The PDK used here is IHP SG13G2 with a modified .lib file: the timing, capacitance and power values were changed, while the .lef, .gds and wire RC files are unchanged. All results below are for the modified .lib, and differ from what the original PDK gives.

## config.mk

```make
export PLATFORM = ihp-sg13g2
export DESIGN_NAME = pwm_ramp_ctl
export DESIGN_NICKNAME = d
export VERILOG_FILES = /design/src/rtl/pwm_pkg.sv /design/src/rtl/ramp_tick_gen.sv /design/src/rtl/pwm_ramp_ctl.sv
export SDC_FILE = /design/constraint.sdc
export NUM_CORES = 1
export LEC_CHECK = 0
export ABC_AREA = 0
export BUFFER_PORTS_ARGS = -buffer_cell sg13g2_buf_2
export CAP_MARGIN = 20
export CORE_MARGIN = 30
export CORE_UTILIZATION = 58
export CTS_CLUSTER_DIAMETER = 120
export DETAILED_ROUTE_END_ITERATION = 12
export LIB_FILES = /design/modified/sg13g2_stdcell_typ_1p20V_25C.lib
export PLACE_DENSITY = 0.84
export SKIP_LAST_GASP = 1
export SLEW_MARGIN = 40
export SYNTH_ARGS = -nofsm -noshare
export SYNTH_HDL_FRONTEND = slang
export SYNTH_SLANG_ARGS = --single-unit
```

## constraint.sdc

```tcl
create_clock -name clk -period 3.7 [get_ports clk]
set_input_delay 0.185 -clock clk [delete_from_list [all_inputs] [get_ports clk]]
set_output_delay 0.185 -clock clk [all_outputs]
set_load 0.005 [all_outputs]
```

## src/rtl/pwm_pkg.sv

```systemverilog
// Shared types and defaults for the PWM speed-ramp controller.
package pwm_pkg;
  typedef enum logic [1:0] {ST_IDLE, ST_RAMP, ST_HOLD, ST_REVERSE} state_e;
  localparam int PERIOD_DEF = 19999;
  localparam int DUTY_W     = 15;
endpackage

```

## src/rtl/ramp_tick_gen.sv

```systemverilog
// Free-running prescaler; tick pulses for one cycle every TICK_DIV clocks.
module ramp_tick_gen #(
  parameter int TICK_DIV = 50000
) (
  input  logic clk,
  input  logic rst,
  output logic tick
);
  localparam logic [31:0] LAST = 32'(TICK_DIV - 1);

  logic [31:0] presc_q, presc_d;

  always_comb begin
    presc_d = (presc_q == LAST) ? '0 : presc_q + 32'd1;
  end

  always_ff @(posedge clk) begin
    if (rst) presc_q <= '0;
    else     presc_q <= presc_d;
  end

  assign tick = (presc_q == LAST);
endmodule

```

## src/rtl/pwm_ramp_ctl.sv

```systemverilog
// Ramps PWM duty toward commanded targets at STEP per tick, passing through
// zero before any direction change so the motor never sees a step.
module pwm_ramp_ctl
  import pwm_pkg::*;
#(
  parameter int PERIOD   = PERIOD_DEF,
  parameter int STEP     = 100,
  parameter int TICK_DIV = 50000,
  parameter int W        = DUTY_W
) (
  input  logic         clk,
  input  logic         rst,
  input  logic         cmd_valid,
  output logic         cmd_ready,
  input  logic [W-1:0] cmd_duty,
  input  logic         cmd_dir,
  output logic [W-1:0] para_out,
  output logic         dir_out,
  output logic         busy,
  output logic         at_target
);
  localparam logic [W-1:0] MAX_DUTY = W'(PERIOD - 1);
  localparam logic [W-1:0] STEP_V   = W'(STEP);
  localparam logic [W-1:0] PERIOD_V = W'(PERIOD);

  state_e       state_q, state_d;
  logic [W-1:0] duty_q, duty_d, tgt_duty_q, tgt_duty_d, para_q, para_d;
  logic         tgt_dir_q, tgt_dir_d, dir_q, dir_d;
  logic         tick, acc;
  logic [W-1:0] cmd_clamp, eff, step_duty;

  ramp_tick_gen #(.TICK_DIV(TICK_DIV)) u_tick (
    .clk  (clk),
    .rst  (rst),
    .tick (tick)
  );

  assign cmd_ready = (state_q != ST_REVERSE);
  assign acc       = cmd_valid && cmd_ready;
  assign busy      = (state_q == ST_RAMP) || (state_q == ST_REVERSE);
  assign at_target = (duty_q == tgt_duty_q) && (dir_q == tgt_dir_q);
  assign para_out  = para_q;
  assign dir_out   = dir_q;

  always_comb begin
    cmd_clamp  = (cmd_duty > MAX_DUTY) ? MAX_DUTY : cmd_duty;
    eff        = (state_q == ST_REVERSE) ? '0 : tgt_duty_q;
    if (eff >= duty_q) step_duty = (eff - duty_q <= STEP_V) ? eff : duty_q + STEP_V;
    else               step_duty = (duty_q - eff <= STEP_V) ? eff : duty_q - STEP_V;

    state_d    = state_q;
    duty_d     = duty_q;
    tgt_duty_d = tgt_duty_q;
    tgt_dir_d  = tgt_dir_q;
    dir_d      = dir_q;

    // The tick step always works from the target held before this edge.
    if (tick) begin
      duty_d = step_duty;
      case (state_q)
        ST_RAMP: if (step_duty == tgt_duty_q)
                   state_d = (tgt_duty_q != '0) ? ST_HOLD : ST_IDLE;
        ST_REVERSE: if (step_duty == '0) begin
                      dir_d   = tgt_dir_q;
                      state_d = (tgt_duty_q != '0) ? ST_RAMP : ST_IDLE;
                    end
        default: ;
      endcase
    end

    // New commands are compared against the duty leaving this edge.
    if (acc) begin
      tgt_duty_d = cmd_clamp;
      tgt_dir_d  = cmd_dir;
      if (cmd_dir != dir_q && duty_d != '0) begin
        state_d = ST_REVERSE;
      end else begin
        dir_d = cmd_dir;
        if (cmd_clamp != duty_d) state_d = ST_RAMP;
        else if (duty_d == '0)   state_d = ST_IDLE;
        else                     state_d = ST_HOLD;
      end
    end

    para_d = (duty_d == '0) ? '0 : PERIOD_V - duty_d;
  end

  always_ff @(posedge clk) begin
    if (rst) begin
      state_q    <= ST_IDLE;
      duty_q     <= '0;
      tgt_duty_q <= '0;
      tgt_dir_q  <= 1'b0;
      dir_q      <= 1'b0;
      para_q     <= '0;
    end else begin
      state_q    <= state_d;
      duty_q     <= duty_d;
      tgt_duty_q <= tgt_duty_d;
      tgt_dir_q  <= tgt_dir_d;
      dir_q      <= dir_d;
      para_q     <= para_d;
    end
  end
endmodule
```

## ihp-sg13g2_excerpts/config.mk

```make
# From ihp-sg13g2/config.mk (excerpt)
# A value set with ?= is a default, which the design's own settings replace.
export DONT_USE_CELLS += \
sg13g2_lgcp_1 \
sg13g2_sighold \
sg13g2_slgcp_1 \
sg13g2_dfrbp_2
export CORE_MARGIN ?= 17.5
export PLACE_DENSITY ?= 0.65
export MIN_ROUTING_LAYER    ?= Metal2
export MAX_ROUTING_LAYER    ?= Metal5
```

## ihp-sg13g2_excerpts/tech.lef

```lef
# From ihp-sg13g2/lef/sg13g2_tech.lef (excerpt)
LAYER Metal1
  TYPE ROUTING ;
  DIRECTION HORIZONTAL ;
  PITCH 0.42 ;
  WIDTH 0.16 ;
END Metal1
LAYER Metal2
  TYPE ROUTING ;
  DIRECTION VERTICAL ;
  PITCH 0.48 ;
  WIDTH 0.20 ;
END Metal2
LAYER Metal3
  TYPE ROUTING ;
  DIRECTION HORIZONTAL ;
  PITCH 0.42 ;
  WIDTH 0.20 ;
END Metal3
LAYER Metal4
  TYPE ROUTING ;
  DIRECTION VERTICAL ;
  PITCH 0.48 ;
  WIDTH 0.20 ;
END Metal4
LAYER Metal5
  TYPE ROUTING ;
  DIRECTION HORIZONTAL ;
  PITCH 0.42 ;
  WIDTH 0.20 ;
END Metal5
# From ihp-sg13g2/lef/sg13g2_stdcell.lef (excerpt)
SITE CoreSite
  CLASS CORE ;
  SIZE 0.48 BY 3.78 ;
END CoreSite
```

## ihp-sg13g2_excerpts/setRC.tcl

```tcl
# From ihp-sg13g2/setRC.tcl (excerpt)
# kohm/um and pF/um, for estimates until the routed wires are extracted.
set_layer_rc -layer Metal2 -resistance 2.53519E-03 -capacitance 1.69121E-04
set_layer_rc -layer Metal3 -resistance 1.54329E-03 -capacitance 1.82832E-04
set_layer_rc -layer Metal4 -resistance 6.31424E-04 -capacitance 1.66454E-04
set_layer_rc -layer Metal5 -resistance 6.84051E-04 -capacitance 8.57431E-05
set_wire_rc -signal -resistance 2.07259E-03 -capacitance 1.73072E-04
set_wire_rc -clock -resistance 2.48603E-03 -capacitance 1.44812E-04
```

## ihp-sg13g2_excerpts/modified/cells.lib

```liberty
/* modified .lib: these are not the original PDK's values */
/* Excerpt of the modified library that the flow read. Cells: for some kinds of gate, the type with
   the most instances after synthesis of run 1. Some cells of the worst setup path after layout of
   run 1 are included. Some of that path's arcs have their delay table, with only the index points
   near the path's slews and loads. The other tables are samples, cut to their first index points.
   Other cells, attributes and tables are omitted. */
/* /design/modified/sg13g2_stdcell_typ_1p20V_25C.lib (modified) */
library (sg13g2_stdcell_typ_1p20V_25C) {
  delay_model : table_lookup;
  capacitive_load_unit (1,pf);
  leakage_power_unit : "1pW";
  time_unit : "1ns";
  voltage_unit : "1V";
  nom_voltage : 1.2;
  power_lut_template (POWER_7x7ds1) {
    variable_1 : input_transition_time;
    variable_2 : total_output_net_capacitance;
  }
  lu_table_template (TIMING_DELAY_7x7ds1) {
    variable_1 : input_net_transition;
    variable_2 : total_output_net_capacitance;
  }
  power_lut_template (passive_POWER_7x1ds1) {
    variable_1 : input_transition_time;
  }
  cell (sg13g2_a21oi_1) {
    area : 9.072;
    cell_leakage_power : 132.793;
    pin (Y) {
      direction : "output";
      function : "!((A1*A2)+B1)";
      max_capacitance : 0.3;
    }
    pin (A1) {
      direction : "input";
      capacitance : 0.00379754;
    }
    pin (A2) {
      direction : "input";
      capacitance : 0.00384236;
    }
    pin (B1) {
      direction : "input";
      capacitance : 0.00362665;
    }
  }
  cell (sg13g2_a21oi_2) {
    area : 14.5152;
    pin (Y) {
      direction : "output";
      function : "!((A1*A2)+B1)";
      max_capacitance : 0.6;
      timing () {
        related_pin : "A2";
        timing_sense : negative_unate;
        timing_type : combinational;
        cell_fall (TIMING_DELAY_7x7ds1) {
          index_1 ("0.0966, 0.174, 0.3294");
          index_2 ("0.001, 0.0468");
          values ( \
            "0.0762576, 0.194596", \
            "0.0961666, 0.230414", \
            "0.123532, 0.289566" \
          );
        }
      }
    }
    pin (A1) {
      direction : "input";
      capacitance : 0.00732443;
    }
    pin (A2) {
      direction : "input";
      capacitance : 0.00766115;
    }
    pin (B1) {
      direction : "input";
      capacitance : 0.00710654;
    }
  }
  cell (sg13g2_and2_1) {
    area : 9.072;
    cell_leakage_power : 199.535;
    pin (X) {
      direction : "output";
      function : "(A*B)";
      max_capacitance : 0.3;
    }
    pin (A) {
      direction : "input";
      capacitance : 0.00371214;
    }
    pin (B) {
      direction : "input";
      capacitance : 0.00370274;
    }
  }
  cell (sg13g2_and3_1) {
    area : 12.7008;
    pin (X) {
      direction : "output";
      function : "(A*B*C)";
      max_capacitance : 0.3;
      timing () {
        related_pin : "B";
        timing_sense : positive_unate;
        timing_type : combinational;
        cell_fall (TIMING_DELAY_7x7ds1) {
          index_1 ("0.0966, 0.174");
          index_2 ("0.001, 0.0234, 0.039");
          values ( \
            "0.0963481, 0.151517, 0.184685", \
            "0.119157, 0.175929, 0.209151" \
          );
        }
      }
    }
    pin (A) {
      direction : "input";
      capacitance : 0.00370215;
    }
    pin (B) {
      direction : "input";
      capacitance : 0.00367104;
    }
    pin (C) {
      direction : "input";
      capacitance : 0.00368282;
    }
  }
  cell (sg13g2_buf_1) {
    area : 7.2576;
    cell_leakage_power : 131.277;
    pin (X) {
      direction : "output";
      function : "A";
      max_capacitance : 0.3;
    }
    pin (A) {
      direction : "input";
      capacitance : 0.00307821;
    }
  }
  cell (sg13g2_buf_2) {
    area : 9.072;
    pin (X) {
      direction : "output";
      function : "A";
      max_capacitance : 0.6;
      timing () {
        related_pin : "A";
        timing_sense : positive_unate;
        timing_type : combinational;
        cell_rise (TIMING_DELAY_7x7ds1) {
          index_1 ("0.174, 0.3294, 0.6408");
          index_2 ("0.001, 0.0468");
          values ( \
            "0.109492, 0.177099", \
            "0.142097, 0.213637", \
            "0.186871, 0.267607" \
          );
        }
      }
    }
    pin (A) {
      direction : "input";
      capacitance : 0.00356219;
    }
  }
  cell (sg13g2_dfrbpq_1) {
    area : 48.9888;
    cell_leakage_power : 510.516;
    pin (Q) {
      direction : "output";
      function : "IQ";
      max_capacitance : 0.3;
      timing () {
        related_pin : "CLK";
        timing_sense : non_unate;
        timing_type : rising_edge;
        cell_rise (TIMING_DELAY_7x7ds1) {
          index_1 ("0.0186, 0.0966");
          index_2 ("0.039, 0.0648");
          values ( \
            "0.217195, 0.276128", \
            "0.24857, 0.30721" \
          );
        }
      }
    }
    pin (CLK) {
      direction : "input";
      capacitance : 0.00376676;
      internal_power () {
        rise_power (passive_POWER_7x1ds1) {
          index_1 ("0.0186, 0.0966, 0.174");
          values ( \
            "0.0110468, 0.0106605, 0.0106869" \
          );
        }
      }
    }
    pin (D) {
      direction : "input";
      capacitance : 0.00193068;
    }
    pin (RESET_B) {
      direction : "input";
      capacitance : 0.00691786;
    }
    ff (IQ,IQN) {
      clear : "RESET_B'";
      clocked_on : "CLK";
      next_state : "D";
    }
  }
  cell (sg13g2_inv_1) {
    area : 5.4432;
    cell_leakage_power : 59.223;
    pin (Y) {
      direction : "output";
      function : "!(A)";
      max_capacitance : 0.3;
      timing () {
        related_pin : "A";
        timing_sense : negative_unate;
        timing_type : combinational;
        cell_fall (TIMING_DELAY_7x7ds1) {
          index_1 ("0.174, 0.3294, 0.6408");
          index_2 ("0.001, 0.0234, 0.039");
          values ( \
            "0.0564556, 0.170122, 0.219713", \
            "0.0716443, 0.227181, 0.291153", \
            "0.0924743, 0.311463, 0.398142" \
          );
        }
      }
    }
    pin (A) {
      direction : "input";
      capacitance : 0.00369901;
    }
  }
  cell (sg13g2_mux2_1) {
    area : 18.144;
    cell_leakage_power : 278.363;
    pin (X) {
      direction : "output";
      function : "(!S*A0)+(S*A1)";
      max_capacitance : 0.3;
      timing () {
        related_pin : "A0";
        timing_sense : positive_unate;
        timing_type : combinational;
        cell_rise (TIMING_DELAY_7x7ds1) {
          index_1 ("0.0186, 0.0966, 0.174");
          index_2 ("0.001, 0.0234, 0.039");
          values ( \
            "0.0956479, 0.181146, 0.234887", \
            "0.138643, 0.224544, 0.278402", \
            "0.167901, 0.254883, 0.308914" \
          );
        }
      }
    }
    pin (A0) {
      direction : "input";
      capacitance : 0.00325324;
    }
    pin (A1) {
      direction : "input";
      capacitance : 0.00337499;
    }
    pin (S) {
      direction : "input";
      capacitance : 0.00590886;
    }
  }
  cell (sg13g2_nand2_1) {
    area : 7.2576;
    cell_leakage_power : 104.807;
    pin (Y) {
      direction : "output";
      function : "!(A*B)";
      max_capacitance : 0.3;
    }
    pin (A) {
      direction : "input";
      capacitance : 0.0034054;
    }
    pin (B) {
      direction : "input";
      capacitance : 0.00351418;
    }
  }
  cell (sg13g2_nand3_1) {
    area : 9.072;
    pin (Y) {
      direction : "output";
      function : "!(A*B*C)";
      max_capacitance : 0.3;
      timing () {
        related_pin : "B";
        timing_sense : negative_unate;
        timing_type : combinational;
        cell_fall (TIMING_DELAY_7x7ds1) {
          index_1 ("0.0966, 0.174, 0.3294, 0.6408");
          index_2 ("0.001, 0.0234, 0.039");
          values ( \
            "0.0800939, 0.225296, 0.3197", \
            "0.0974013, 0.257157, 0.35321", \
            "0.120737, 0.311612, 0.415123", \
            "0.153074, 0.399646, 0.519751" \
          );
        }
      }
    }
    pin (A) {
      direction : "input";
      capacitance : 0.00339813;
    }
    pin (B) {
      direction : "input";
      capacitance : 0.0035512;
    }
    pin (C) {
      direction : "input";
      capacitance : 0.00351542;
    }
  }
  cell (sg13g2_nor2_1) {
    area : 7.2576;
    cell_leakage_power : 79.6066;
    pin (Y) {
      direction : "output";
      function : "!(A+B)";
      max_capacitance : 0.3;
      internal_power () {
        related_pin : "B";
        rise_power (POWER_7x7ds1) {
          index_1 ("0.0186, 0.0966");
          index_2 ("0.001, 0.0234");
          values ( \
            "0.00242614, 0.00287993", \
            "0.00233554, 0.00260482" \
          );
        }
      }
    }
    pin (A) {
      direction : "input";
      capacitance : 0.00419614;
    }
    pin (B) {
      direction : "input";
      capacitance : 0.0040283;
    }
  }
  cell (sg13g2_nor3_2) {
    area : 16.3296;
    pin (Y) {
      direction : "output";
      function : "!(A+B+C)";
      max_capacitance : 0.6;
      timing () {
        related_pin : "C";
        timing_sense : negative_unate;
        timing_type : combinational;
        cell_rise (TIMING_DELAY_7x7ds1) {
          index_1 ("0.0186, 0.0966");
          index_2 ("0.001, 0.0468");
          values ( \
            "0.0587983, 0.321978", \
            "0.0882998, 0.359206" \
          );
        }
      }
    }
    pin (A) {
      direction : "input";
      capacitance : 0.00794837;
    }
    pin (B) {
      direction : "input";
      capacitance : 0.00793748;
    }
    pin (C) {
      direction : "input";
      capacitance : 0.00768915;
    }
  }
  cell (sg13g2_o21ai_1) {
    area : 9.072;
    cell_leakage_power : 154.501;
    pin (Y) {
      direction : "output";
      function : "!((A1+A2)*B1)";
      max_capacitance : 0.3;
      timing () {
        related_pin : "A1";
        timing_sense : negative_unate;
        timing_type : combinational;
        cell_rise (TIMING_DELAY_7x7ds1) {
          index_1 ("0.0186, 0.0966, 0.174");
          index_2 ("0.001, 0.0234");
          values ( \
            "0.0534732, 0.178902", \
            "0.0762786, 0.204826", \
            "0.0911072, 0.227012" \
          );
        }
      }
    }
    pin (A1) {
      direction : "input";
      capacitance : 0.00387728;
    }
    pin (A2) {
      direction : "input";
      capacitance : 0.00384169;
    }
    pin (B1) {
      direction : "input";
      capacitance : 0.00369107;
    }
  }
  cell (sg13g2_or2_1) {
    area : 9.072;
    cell_leakage_power : 183.832;
    pin (X) {
      direction : "output";
      function : "(A+B)";
      max_capacitance : 0.3;
    }
    pin (A) {
      direction : "input";
      capacitance : 0.00333281;
    }
    pin (B) {
      direction : "input";
      capacitance : 0.00310111;
    }
  }
  cell (sg13g2_or4_1) {
    area : 14.5152;
    pin (X) {
      direction : "output";
      function : "(A+B+C+D)";
      max_capacitance : 0.3;
      timing () {
        related_pin : "C";
        timing_sense : positive_unate;
        timing_type : combinational;
        cell_fall (TIMING_DELAY_7x7ds1) {
          index_1 ("0.0186, 0.0966, 0.174");
          index_2 ("0.0234, 0.039");
          values ( \
            "0.278165, 0.324139", \
            "0.307057, 0.352845", \
            "0.331499, 0.377343" \
          );
        }
      }
    }
    pin (A) {
      direction : "input";
      capacitance : 0.0034936;
    }
    pin (B) {
      direction : "input";
      capacitance : 0.00337115;
    }
    pin (C) {
      direction : "input";
      capacitance : 0.00332693;
    }
    pin (D) {
      direction : "input";
      capacitance : 0.00321609;
    }
  }
  cell (sg13g2_tiehi) {
    area : 7.2576;
    cell_leakage_power : 76.0666;
    pin (L_HI) {
      direction : "output";
      function : "1";
    }
  }
  cell (sg13g2_xnor2_1) {
    area : 14.5152;
    cell_leakage_power : 169.447;
    pin (Y) {
      direction : "output";
      function : "!(A^B)";
      max_capacitance : 0.3;
      timing () {
        related_pin : "A";
        timing_sense : non_unate;
        timing_type : combinational;
        cell_rise (TIMING_DELAY_7x7ds1) {
          index_1 ("0.0186, 0.0966");
          index_2 ("0.001, 0.0234, 0.039");
          values ( \
            "0.0565719, 0.193872, 0.287401", \
            "0.0852153, 0.227326, 0.321234" \
          );
        }
      }
      internal_power () {
        related_pin : "B";
        rise_power (POWER_7x7ds1) {
          index_1 ("0.0186, 0.0966");
          index_2 ("0.001, 0.0234, 0.039");
          values ( \
            "0.00827285, 0.00823846, 0.00805078", \
            "0.00792217, 0.00808612, 0.00804628" \
          );
        }
      }
    }
    pin (A) {
      direction : "input";
      capacitance : 0.00573423;
    }
    pin (B) {
      direction : "input";
      capacitance : 0.00519008;
    }
  }
}
```

The following results are with the modified .lib, not the original.
======== After elaboration in Yosys (flattened, before gate mapping) ========
Cells that the tools add are included.
word-level totals
  register bits ........................... 81
  input bits .............................. 19
  word-level logic and storage cells ...... 62
  output and inout bits ................... 19
operators by class
  eq/ne operators ......................... 11
  magnitude comparators ................... 4
  reductions and logical operators ........ 13
  multiplexer cells ....................... 21
  add/subtract/negate cells ............... 6
operators with widths
  kind                                                              count
  2-to-1 mux 15 bit                                                 6
  adder 32 x 1 -> 32 bit (second input constant)                    1
  equality test 32 x 16 -> 1 bit (second input constant)            1
  equality test 15 bit                                              2
  less-or-equal comparator 15 x 7 -> 1 bit (second input constant)  2
  logical NOT 15 bit                                                2
  nonzero test 15 bit                                               2
  subtractor 15 bit                                                 2
  2-to-1 mux 2 bit                                                  8
  adder 15 x 7 -> 15 bit (second input constant)                    1
  >= comparator 15 bit                                              1
  greater-than comparator 15 bit (second input constant)            1
  inequality test 15 bit                                            1
  subtractor 15 bit (first input constant)                          1
  subtractor 15 x 7 -> 15 bit (second input constant)               1
  2-to-1 mux 1 bit                                                  6
  inequality test 3 x 2 -> 1 bit (second input constant)            2
  one-hot mux 2 bit (2 select lines)                                1
  AND reduction 4 bit                                               1
  OR reduction 2 bit                                                2
  logical AND 1 bit                                                 3
  nonzero test 3 bit                                                1
  equality test 2 x 1 -> 1 bit (second input constant)              1
  equality test 2 bit (second input constant)                       1
  other kinds (5)                                                   5

======== Logic depth before layout (Yosys ltp) ========
Gate-level depths: netlist of run 1.
  depth in word-level cells ............... 12
  mapped depth ............................ 27
  gate-level depth less buffers ........... 18

======== Hierarchy ========
A second synthesis of run 1 with hierarchy kept.
second synthesis, totals
  cells, all modules ...................... 1,191
  area, all modules ....................... 14,985.9 um^2
by module, submodules not included
  module         seq. area each (um^2)  area an instance (um^2)  cells each  instances
  pwm_ramp_ctl   2,400.5                11,993.9                 1,021       1
  ramp_tick_gen  1,567.6                2,991.9                  170         1

======== Least setup slack after synthesis of run 1 ========
Ideal clock, no wire load.
  kind .................................... register to register
  start ................................... register duty_q[1]
  end ..................................... register state_q[0]
  required time ........................... 3,586 ps
  period minus slack after synthesis ...... 3,863 ps
  setup slack ............................. -163 ps
  buffers on the path ..................... 4
  data arrival time ....................... 3,749 ps
  stages on the path, launching flop included .. 22
  library setup time ...................... 114 ps
  cell sequence ........................... dfrbpq_1 buf_16 nor2b_2 a221oi_1 buf_4 a221oi_1 a21oi_2 nor4_2 a221oi_1 nor4_2 nand2_2 mux2_2 buf_8 nor2_2 mux2_1 buf_1 nor3_2 nand4_1 nor4_2 inv_1 a221oi_1 a221oi_1
on the way
  longest elaborated chain between the ends .. 9
  elaborated cells on any way between the ends .. 22
ends and longest elaborated chain
  element                                                               line                                    RTL
  start: declaration                                                    pwm_ramp_ctl.sv:27                      logic [W-1:0] duty_q, duty_d, tgt_duty_q, tgt_duty_d, para_q, para_d;
  start signal: assignment                                              pwm_ramp_ctl.sv:98                      duty_q <= duty_d;
  subtractor 15 bit, on equally long branches                           pwm_ramp_ctl.sv:49, pwm_ramp_ctl.sv:48
  less-or-equal comparator 15 x 7 -> 1 bit, on equally long branches    pwm_ramp_ctl.sv:49, pwm_ramp_ctl.sv:48
  2-to-1 mux 15 bit, on equally long branches                           pwm_ramp_ctl.sv:49, pwm_ramp_ctl.sv:48
  2-to-1 mux 15 bit                                                     pwm_ramp_ctl.sv:48                      if (eff >= duty_q) step_duty = (eff - duty_q <= STEP_V) ? eff : duty_q + STEP_V;
  2-to-1 mux 15 bit                                                     pwm_ramp_ctl.sv:58                      if (tick) begin
  inequality test 15 bit / nonzero test 15 bit (equally long branches)  pwm_ramp_ctl.sv:79, pwm_ramp_ctl.sv:75
  2-to-1 mux 2 bit / logical AND 1 bit (equally long branches)          pwm_ramp_ctl.sv:79, pwm_ramp_ctl.sv:75
  2-to-1 mux 2 bit                                                      pwm_ramp_ctl.sv:75                      if (cmd_dir != dir_q && duty_d != '0) begin
  2-to-1 mux 2 bit                                                      pwm_ramp_ctl.sv:72                      if (acc) begin
  end signal: assignment                                                pwm_ramp_ctl.sv:97                      state_q <= state_d;
  end: declaration                                                      pwm_ramp_ctl.sv:26                      state_e state_q, state_d;
Several ways; a longest one is shown, not always the timed one.
A chain may end at the register's enable or synchronous reset.

======== Final worst setup path of run 1 ========
  start ................................... register tgt_duty_q[5]
  end ..................................... register para_q[6] (netlist: para_out[6])
on the way
  longest elaborated chain between the ends .. 8
  elaborated cells on any way between the ends .. 13
ends and longest elaborated chain
  element                                                                    line                                    RTL
  start: declaration                                                         pwm_ramp_ctl.sv:27
  start signal: assignment                                                   pwm_ramp_ctl.sv:99                      tgt_duty_q <= tgt_duty_d;
  2-to-1 mux 15 bit *                                                        pwm_ramp_ctl.sv:47                      eff = (state_q == ST_REVERSE) ? '0 : tgt_duty_q;
  subtractor 15 bit, on equally long branches                                pwm_ramp_ctl.sv:49, pwm_ramp_ctl.sv:48
  less-or-equal comparator 15 x 7 -> 1 bit, on equally long branches         pwm_ramp_ctl.sv:49, pwm_ramp_ctl.sv:48
  2-to-1 mux 15 bit, on equally long branches                                pwm_ramp_ctl.sv:49, pwm_ramp_ctl.sv:48
  2-to-1 mux 15 bit *                                                        pwm_ramp_ctl.sv:48
  2-to-1 mux 15 bit *                                                        pwm_ramp_ctl.sv:58
  parallel branches: the longest is 2 deep, another holds subtractor 15 bit  --
  end signal: assignment                                                     pwm_ramp_ctl.sv:102                     para_q <= para_d;
  end: declaration                                                           pwm_ramp_ctl.sv:27
Every way passes the cells marked *.

======== Use of the excerpt's cells after synthesis of run 1 ========
instances and area
  cell              count  total area (um^2)
  nor2_1            162    1,175.7
  nand2_1           102    740.3
  o21ai_1           99     898.1
  dfrbpq_1          81     3,968.1
  a21oi_1           66     598.8
  buf_1             65     471.7
  xnor2_1           64     929.0
  nand3_1           53     480.8
  and2_1            43     390.1
  inv_1             42     228.6
  or2_1             18     163.3
  and3_1            15     190.5
  mux2_1            12     217.7
  buf_2             12     108.9
  or4_1             7      101.6
  nor3_2            2      32.7
  a21oi_2           2      29.0
  tiehi             1      7.3
  other types (25)  364    4,600.2
  all cells         1,210  15,332.4

======== Cell delays on the worst setup path of the routed design of run 1 ========
With extracted wires. A load is pins plus wire; the timer also models wire resistance, so a delay can differ from the table's value at that load.
launch
  kind .................................... register to register
  clock arrival at the launching flip-flop .. 0.3138 ns
arcs
  cell      pins    edges       input wire delay (ns)  input transition (ns)  fanout  load capacitance (pF)  cell delay (ns)
  dfrbpq_1  CLK->Q  rise->rise  0.0000                 0.0300                 8       0.0564                 0.2602
  inv_1     A->Y    rise->fall  0.0017                 0.1909                 4       0.0233                 0.1757
  a221oi_1  C1->Y   fall->rise  0.0002                 0.1236                 2       0.0238                 0.3039
  nor4_2    B->Y    rise->fall  0.0006                 0.3889                 2       0.0082                 0.1674
  buf_1     A->X    fall->fall  0.0000                 0.1166                 2       0.0089                 0.1030
  a221oi_1  B1->Y   fall->rise  0.0001                 0.0361                 2       0.0111                 0.2135
  nand3_1   B->Y    rise->fall  0.0001                 0.2221                 1       0.0039                 0.1268
  and4_2    A->X    fall->fall  0.0000                 0.0816                 2       0.0127                 0.1172
  or4_1     C->X    fall->fall  0.0001                 0.0352                 3       0.0279                 0.2971
  buf_1     A->X    fall->fall  0.0008                 0.1289                 1       0.0108                 0.1104
  nor3_2    C->Y    fall->rise  0.0002                 0.0415                 1       0.0134                 0.1390
  a221oi_1  A1->Y   rise->fall  0.0002                 0.1590                 2       0.0138                 0.1930
  nor3_2    B->Y    fall->rise  0.0001                 0.1540                 2       0.0166                 0.2210
  a21oi_2   A2->Y   rise->fall  0.0003                 0.1831                 2       0.0151                 0.1397
  nor2_2    B->Y    fall->rise  0.0002                 0.1678                 2       0.0192                 0.1790
  nand4_1   D->Y    rise->fall  0.0005                 0.1516                 1       0.0094                 0.1924
  nor4_2    B->Y    fall->rise  0.0001                 0.1451                 1       0.0104                 0.2528
  buf_2     A->X    rise->rise  0.0002                 0.1929                 6       0.0353                 0.1640
  buf_1     A->X    rise->rise  0.0005                 0.0783                 1       0.0046                 0.0798
  buf_1     A->X    rise->rise  0.0000                 0.0283                 1       0.0146                 0.0869
  nor2_2    B->Y    rise->fall  0.0003                 0.0625                 4       0.0320                 0.1025
  and3_1    B->X    fall->fall  0.0004                 0.1111                 1       0.0072                 0.1159
end of the path
  data arrival time ....................... 4.0617 ns
  required time ........................... 3.9180 ns
  setup slack ............................. -0.1437 ns

The following results are with the modified .lib, not the original.
==> summary.md, run 1 <==
| Metric | Value |
|---|---|
| Fin crit share | `103.9%` |
| Initial antenna violation count | `0` |
| Clock Skews | `around 0.0098 ns` |
| CTS Buf Count | `17` |
| CP Data Required Time | `3.92 ns` |
| Design Power | `approximately 3500 uW` |
| Share of cells above drive strength 1 | `between 10% and 20%` |
| Pwr/cell area | `between 150 and 200 nW/um^2` |
| Overall global routing resource usage | `roughly 11%` |
| Worst Path Arrival | `roughly 4.1 ns` |
| Fin. Hold Viols | `0` |
| Clock tree from TritonCTS | `done` |
| Area delta synth->final | `20.62%` |
| YS warnings | `1` |
| Distinct cell type count after synthesis | `43` |
| Post-synthesis average cell area | `12.67 sq um` |
| Violated checks | `max-fanout violations, negative setup slack` |
| Final WL | `45.12 mm` |
| Die Wd | `approximately 220 um` |
| Hold Path Depth | `3` |
| CP startpoint kind | `flip-flop` |
| IO Pins | `38` |
| Non-filler cells, final | `around 1.5k` |
| Sw power | `799.4 uW` |
| Register area share after synthesis | `about a quarter` |
| Worst hold path class | `primary input to flip-flop` |
| Status | `complete, but fails checks` |
| # nets final | `1554` |
| First-pass DRT Iterations | `5` |
| Final WS setup | `-0.1437 ns` |
| DRC | `0` |
| CP endpoint kind | `flip-flop` |
| Hold Path Sink | `tgt_duty_q[13]$_SDFFE_PP0P_` |
| Mapped Area | `roughly 15000 sq um` |
| Pins over their fanout limit | `1` |
| Core area | `approximately 26000 sq um` |
| Reg2reg path depth | `21` |
| Hold Slack | `between 0.1 and 0.15 ns` |
| H-tree levels | `4` |
| Synthesized instance count | `roughly 1.2k` |
| Clk slew on worst S/H paths | `around 0.030 ns` |
| R2R Path End | `para_out[6]$_SDFF_PP0_` |
| Sw Share | `between 20% and 30%` |
| Largest net degree at the start of global routing | `17` |
| Clock share of power | `about 44%` |
| # Taps | `0` |
| Hold Startpoint | `cmd_duty[13]` |
| Initial drt markers | `between 1k and 1.5k` |
| Relative slew slack | `~74%` |
| First-pass GRT wire length | `between 60 and 70 mm` |
| Pins Over Slew Limit | `0` |
| Cell total after placement | `approximately 1.5k` |
| Initial Util | `between 50% and 60%` |
| CTS root buffer | `buf_8` |
| Worst-path maximum fanout | `8` |
| Most common cell after layout, fill and taps aside | `buf_1` |
| Remaining antenna violation count | `0` |
| Final Util | `a little under three quarters` |
| # Max-Cap Violations | `0` |
| Comb power frac | `20.7%` |
| Die area | `49550 sq um` |
| Worst setup path class | `flip-flop to flip-flop` |
| FMAX | `260.2 MHz` |
| Die Height | `between 200 and 250 um` |
| Peak supply drop | `5.247 mV` |
| Port Buffers | `37` |
| Clk sinks | `81` |
| Post-DR wirelength/cell | `29.15 um` |
| Gp weighted congestion | `0.5399` |
| Tmin final | `~3.8 ns` |
| Power share of the sequential group | `35.2%` |
| FF-to-FF Start | `tgt_duty_q[5]$_SDFFE_PP0P_` |
| Via/cell ratio | `6.962` |
| Antenna diodes | `0` |
| Synthesized flop and latch total | `81` |
| Vias in the first global route | `9774` |
| Endpoints failing setup | `15` |
| Leak Pwr | `about 0.71 uW` |
| GRT overflow | `0` |
| Hpwl dp | `32.70 mm` |
| Setup slack, reg-to-reg | `-0.14 ns` |
| Clock buffer depth | `2` |
| Cell Rows | `42` |
| RSZ-0062 raised after global routing | `yes` |
| Worst Tran Pin Value | `around 0.65 ns` |
| Commonest non-fill, non-tap cells in the layout | `buf_1 (233), nor2_1 (152), nand2_1 (101)` |
| Vias | `10.78k` |
| Internal Power | `between 2000 and 3000 uW` |
| Worst-Skew Late Latency | `approximately 0.32 ns` |
-- power groups by stage --
stage / logic [uW] / clock network, uW / registers, uW
floorplan: 463 / 0 / 1220
global placement: 616 / 0 / 1230
detailed placement: 626 / 0 / 1230
CTS: 649 / 1530 / 1220
global route: 757 / 1570 / 1220
finish: 717 / 1530 / 1220
-- kinds of logic (layout without fill, tap and decap cells) --
group                     after synthesis  count (layout)  share of synthesized area [%]
muxes                                  21              21                          2.592
AOI/OAI and AO/OA                     272             272                          18.91
other                                   1              81                        0.04734
buffers and inverters                 149             407                          9.171
xor gates and xnor gates               94              94                          8.899
and+or+nand+nor                       592             592                          34.50
DFF                                    81              81                          25.88
-- state kept, by name (all words and copies together), names as in the netlist --
signal	count
dir_out	1
tgt_duty_q	15
state_q	2
tgt_dir_q	1
duty_q	15
u_tick.presc_q	32
para_out	15
-- synth_stat cells --
cell type | n | area share [%]
or2_1 | 18 | 1.1
nand3b_1 | 12 | 0.99
nand2b_2 | 1 | 0.095
nand3_1 | 53 | 3.1
a21o_1 | 22 | 1.8
and2_1 | 43 | 2.5
a21oi_1 | 66 | 3.9
nand2_1 | 102 | 4.8
tiehi | 1 | 0.047
nor4_1 | 21 | 1.5
or3_2 | 1 | 0.095
nor2_2 | 3 | 0.21
nand4_1 | 34 | 2.4
xor2_1 | 30 | 2.8
o21ai_1 | 99 | 5.9
nand2_2 | 1 | 0.071
and4_2 | 3 | 0.32
or4_1 | 7 | 0.66
buf_8 | 16 | 2.5
inv_1 | 42 | 1.5
dfrbpq_1 | 81 | 26
a22oi_1 | 30 | 2.1
inv_2 | 2 | 0.095
a221oi_1 | 53 | 5.0
nor3_2 | 2 | 0.21
buf_4 | 11 | 1.0
nor4_2 | 5 | 0.71
xnor2_1 | 64 | 6.1
buf_16 | 1 | 0.30
mux2_2 | 9 | 1.2
nor2_1 | 162 | 7.7
buf_2 | 12 | 0.71
nor2b_2 | 1 | 0.083
or3_1 | 5 | 0.41
buf_1 | 65 | 3.1
mux2_1 | 12 | 1.4
nor2b_1 | 32 | 1.9
a21oi_2 | 2 | 0.19
and3_1 | 15 | 1.2
nor3_1 | 37 | 2.2
or2_2 | 3 | 0.21
nand2b_1 | 28 | 1.7
and4_1 | 3 | 0.28
-- cell type report --
cell class	instances	area [sq um]
Multi-Input combinational cell	979	10180
Fill cell	1171	7261
Sequential cell	81	3979
Timing Repair Buffer	331	2674
Clock buffer	17	749.3
Tie cell	81	587.9
Inverter	44	248.6
Clock inverter	15	81.65
-- what timing repair did --
action | in CTS | in global routing
setup buffers | 17 | 43
endpoints found under the hold margin | 0 | 0
hold buffers | 0 | 0
pin swaps | 18 | 52
gates cloned | 0 | 0
resized for setup | 15 | 41
endpoints found under the setup margin | 16 | 19
-- per-layer routing --
metal / wire (um) / track usage [%] / share of wire (%) / vias to the layer above
Metal4: 6793 / 1.641 / 15 / 20
Metal1: - / - / - / 4883
Metal5: 122 / 0 / 0.27 / -
Metal2: 19510 / 27.25 / 43 / 4877
Metal3: 18690 / 17.29 / 41 / 997
-- worst max-delay path by stage --
stage	startpoint	to	depth (start not counted)
3_3_place_gp	duty_q[1]$_SDFF_PP0_	state_q[0]$_SDFFE_PP0P_	20
6_report	tgt_duty_q[5]$_SDFFE_PP0P_	para_out[6]$_SDFF_PP0_	21
3_5_place_dp	state_q[1]$_SDFFE_PP0P_	state_q[0]$_SDFFE_PP0P_	20
4_1_cts	duty_q[1]$_SDFF_PP0_	state_q[0]$_SDFFE_PP0P_	20
5_1_grt	duty_q[2]$_SDFF_PP0_	state_q[1]$_SDFFE_PP0P_	23
2_1_floorplan	duty_q[1]$_SDFF_PP0_	state_q[0]$_SDFFE_PP0P_	21
-- worst max-delay path, cell delays in order (launching register included) --
cell and delay (ns):
dfrbpq_1 0.26, inv_1 0.18, a221oi_1 0.30, nor4_2 0.17, buf_1 0.10, a221oi_1 0.21
nand3_1 0.13, and4_2 0.12, or4_1 0.30, buf_1 0.11, nor3_2 0.14, a221oi_1 0.19
nor3_2 0.22, a21oi_2 0.14, nor2_2 0.18, nand4_1 0.19, nor4_2 0.25, buf_2 0.16
buf_1 0.08, buf_1 0.09, nor2_2 0.10, and3_1 0.12
-- per-stage QoR --
| step | setup slack (ns) | cell area [sq um] | TNS, ns |
|---|---|---|---|
| final | -0.1437 | 18500 | -1.712 |
| after global routing | -0.3234 | 18500 | -3.770 |
| after CTS | -0.01004 | 18000 | -0.01004 |
| after detailed placement | -0.1542 | 16950 | -1.086 |
| after global placement | -0.09363 | 16950 | -0.3948 |
| after floorplan | -0.06884 | 15950 | -0.1702 |
Power figures use the tool's default switching activity.
==> inputs of run 2 (changes only) <==
--- a/config.mk
+++ b/config.mk
@@ -5,15 +5,15 @@
 export SDC_FILE = /design/constraint.sdc
 export NUM_CORES = 1
 export LEC_CHECK = 0
-export ABC_AREA = 0
+export ABC_AREA = 1
 export BUFFER_PORTS_ARGS = -buffer_cell sg13g2_buf_2
-export CAP_MARGIN = 20
+export CAP_MARGIN = 0
 export CORE_MARGIN = 30
 export CORE_UTILIZATION = 58
 export CTS_CLUSTER_DIAMETER = 120
 export DETAILED_ROUTE_END_ITERATION = 12
 export LIB_FILES = /design/modified/sg13g2_stdcell_typ_1p20V_25C.lib
-export PLACE_DENSITY = 0.84
+export PLACE_DENSITY = 0.85
 export SKIP_LAST_GASP = 1
 export SLEW_MARGIN = 40
 export SYNTH_ARGS = -nofsm -noshare
The following results are with the modified .lib, not the original.
==> summary.md, run 2 <==
| Metric | Value |
|---|---|
| Initial drt markers | `865` |
| Clk slew on worst S/H paths | `0.03 ns` |
| FMAX | `roughly 280 MHz` |
| IO Pins | `38` |
| Clk sinks | `between 80 and 90` |
| Final WL | `33.30 mm` |
| Worst hold path class | `primary input to flip-flop` |
| Register area share after synthesis | `~29%` |
| Cell Rows | `40` |
| Final sum of negative setup slack | `0 ns` |
| Hold Startpoint | `cmd_duty[0]` |
| Relative slew slack | `81.73%` |
| Leak Pwr | `approximately 0.66 uW` |
| FF-to-FF Start | `state_q[0]$_SDFFE_PP0P_` |
| Die Wd | `approximately 210 um` |
| Max incr delay on CP | `~0.22 ns` |
| # nets final | `1467` |
| Critical Path Slowest Stage Cell | `nand3_1` |
| Pwr/cell area | `~210 nW/um^2` |
| Via/cell ratio | `around 6.0` |
| First-pass DRT Iterations | `6` |
| Clock tree from TritonCTS | `done` |
| Worst-path maximum fanout | `8` |
| CTS root buffer | `buf_8` |
| Die area | `45750 sq um` |
| Commonest non-fill, non-tap cells in the layout | `nand2_1 (299), inv_1 (229), nand3_1 (157)` |
| CP startpoint kind | `flip-flop` |
| Violated checks | `max-fanout violations` |
| Post-synth top cells | `nand2_1 (319), inv_1 (216), nand3_1 (157)` |
| Status | `complete, but fails checks` |
| Pins Over Slew Limit | `0` |
| Final Util | `68.59%` |
| Biggest register | `u_tick.presc_q` |
| Clock buffer depth | `2` |
| Final WS setup | `around 0.19 ns` |
| Gp weighted congestion | `0.6038` |
| Worst-Skew Late Latency | `roughly 0.33 ns` |
| Worst setup path class | `flip-flop to flip-flop` |
| Fin. Hold Viols | `0` |
| Largest net degree at the start of global routing | `17` |
| Initial antenna violation count | `0` |
| CP endpoint kind | `flip-flop` |
| Peak supply drop | `~13 mV` |
| Port Buffers | `37` |
| Worst Path Arrival | `3.72 ns` |
| Fin crit share | `between 90% and 100%` |
| Tmin final | `~3.5 ns` |
| DRC | `0` |
| Clock Skews | `roughly 0.017 ns` |
| Pins over their fanout limit | `1` |
| Post-synthesis average cell area | `between 10 and 15 sq um` |
| Hold-fix buffers at CTS | `0` |
| Post-DR wirelength/cell | `around 23 um` |
| Cell with the most instances after synthesis | `nand2_1` |
| Mapped Area | `13740 sq um` |
| Vias | `~8.8k` |
| Vias in the first global route | `between 8k and 9k` |
| Synthesized instance count | `roughly 1.3k` |
| Cell mode on critical path | `nand2_2` |
| Share of the synthesized area in the top cell type | `between 20% and 30%` |
| Core area | `23220 sq um` |
| GRT overflow | `0` |
| Filler instances | `~1.2k` |
| Synth Flop Type | `dfrbpq_1` |
| Initial Util | `59.14%` |
| Synth area leader | `dfrbpq_1` |
| H-tree levels | `4` |
| YS warnings | `1` |
| Remaining antenna violation count | `0` |
| Setup slack, reg-to-reg | `0.19 ns` |
| Max FFs per register | `32` |
| Die Height | `around 210 um` |
| Distinct cell type count after synthesis | `33` |
| Antenna diodes | `0` |
| CTS Buf Count | `17` |
| Synthesized flop and latch total | `between 80 and 90` |
| First-pass GRT wire length | `roughly 50 mm` |
| Dpl ws | `-0.01380 ns` |
| Hpwl dp | `between 20 and 30 mm` |
| Endpoints failing setup | `0` |
| Overall global routing resource usage | `under 10%` |
| Most common cell after layout, fill and taps aside | `nand2_1` |
| # Taps | `0` |
| Share of cells above drive strength 1 | `between 10% and 20%` |
| CP Data Required Time | `just under 4 ns` |
| # Max-Cap Violations | `0` |
| Crit. Startpoint | `state_q[0]$_SDFFE_PP0P_` |
| Worst Tran Pin Value | `roughly 0.46 ns` |
| Synth area leaders | `dfrbpq_1 (29%), nand2_1 (17%), nand3_1 (10%)` |
| Area delta synth->final | `15.97%` |
## run 2: cell types whose count changed in the layout (fill, tap and decap cells not counted), moves of 25 or more
cell	previous run	this run
a22oi_1	30	0
nand3_1	53	157
and2_1	42	1
nand2_1	101	299
nand2_2	2	44
nor2b_1	30	5
nor2_1	152	71
a21oi_1	60	32
a221oi_1	53	0
buf_2	89	52
inv_1	54	229
buf_1	233	84
## run 2: final timing paths
kind,endpoint,cells past startpoint
worst max-delay path,para_out[12]$_SDFF_PP0_,28
worst min-delay path,tgt_duty_q[0]$_SDFFE_PP0P_,3
worst max register to register,para_out[12]$_SDFF_PP0_,28
worst min register to register,u_tick.presc_q[0]$_SDFF_PP0_,1
## run 2: layout make-up
class / count / area, sq um / area share [%]
inverter: 225 / 1259 / 7.905
tie: 81 / 587.9 / 3.691
multi-input combinational: 904 / 8163 / 51.25
timing repair buffer: 138 / 1119 / 7.028
sequential: 81 / 3968 / 24.91
clock buffer: 17 / 749.3 / 4.704
clock inverter: 15 / 81.65 / 0.5126
## run 2: logic make-up (layout without fill, tap and decap cells)
logic type	count (synthesis)	in the layout	share of synthesized area [%]
buffers and inverters	266	395	12.29
AOI/OAI and AO/OA	146	146	9.789
and+or+nand+nor	697	697	42.54
xor gates and xnor gates	61	61	6.446
other	1	81	0.05284
DFF	81	81	28.89
## run 2: layer usage
metal / GRT usage, % / wire (um)
Metal5: 0 / 195
Metal4: 1.383 / 4266
Metal3: 14.07 / 13400
Metal2: 23.32 / 15440
## run 2: through the flow
stage	instances	hold slack, ns	power, uW	area [sq um]
floorplan	1332	0.2411	1613	14320
global placement	1388	0.2541	1705	14660
detailed placement	1388	0.2552	1712	14660
CTS	1423	0.08453	3268	15520
global route	1461	0.09233	3391	15930
finish	1461	0.1167	3300	15930
## run 2: critical path, delay by kind of cell, from the launching register on
kind / cells / cell delay, ns
buffers and inverters: 5 / 0.49
AND/OR/NAND/NOR: 20 / 2.45
AO/OA/AOI/OAI: 2 / 0.15
XOR/XNOR: 1 / 0.12
flip-flops: 1 / 0.18
## run 2: where the power goes
part           internal, uW  total, uW  switching, uW
clock network          1140       1550            401
registers              1210       1230           21.4
logic                   206        527            321
## run 2: what timing repair did
action / 4_1_cts / 5_1_grt
setup buffers: 3 / 38
endpoints found under the setup margin: 7 / 18
pin swaps: 2 / 25
gates resized for setup: 0 / 32
endpoints found under the hold margin: 0 / 0
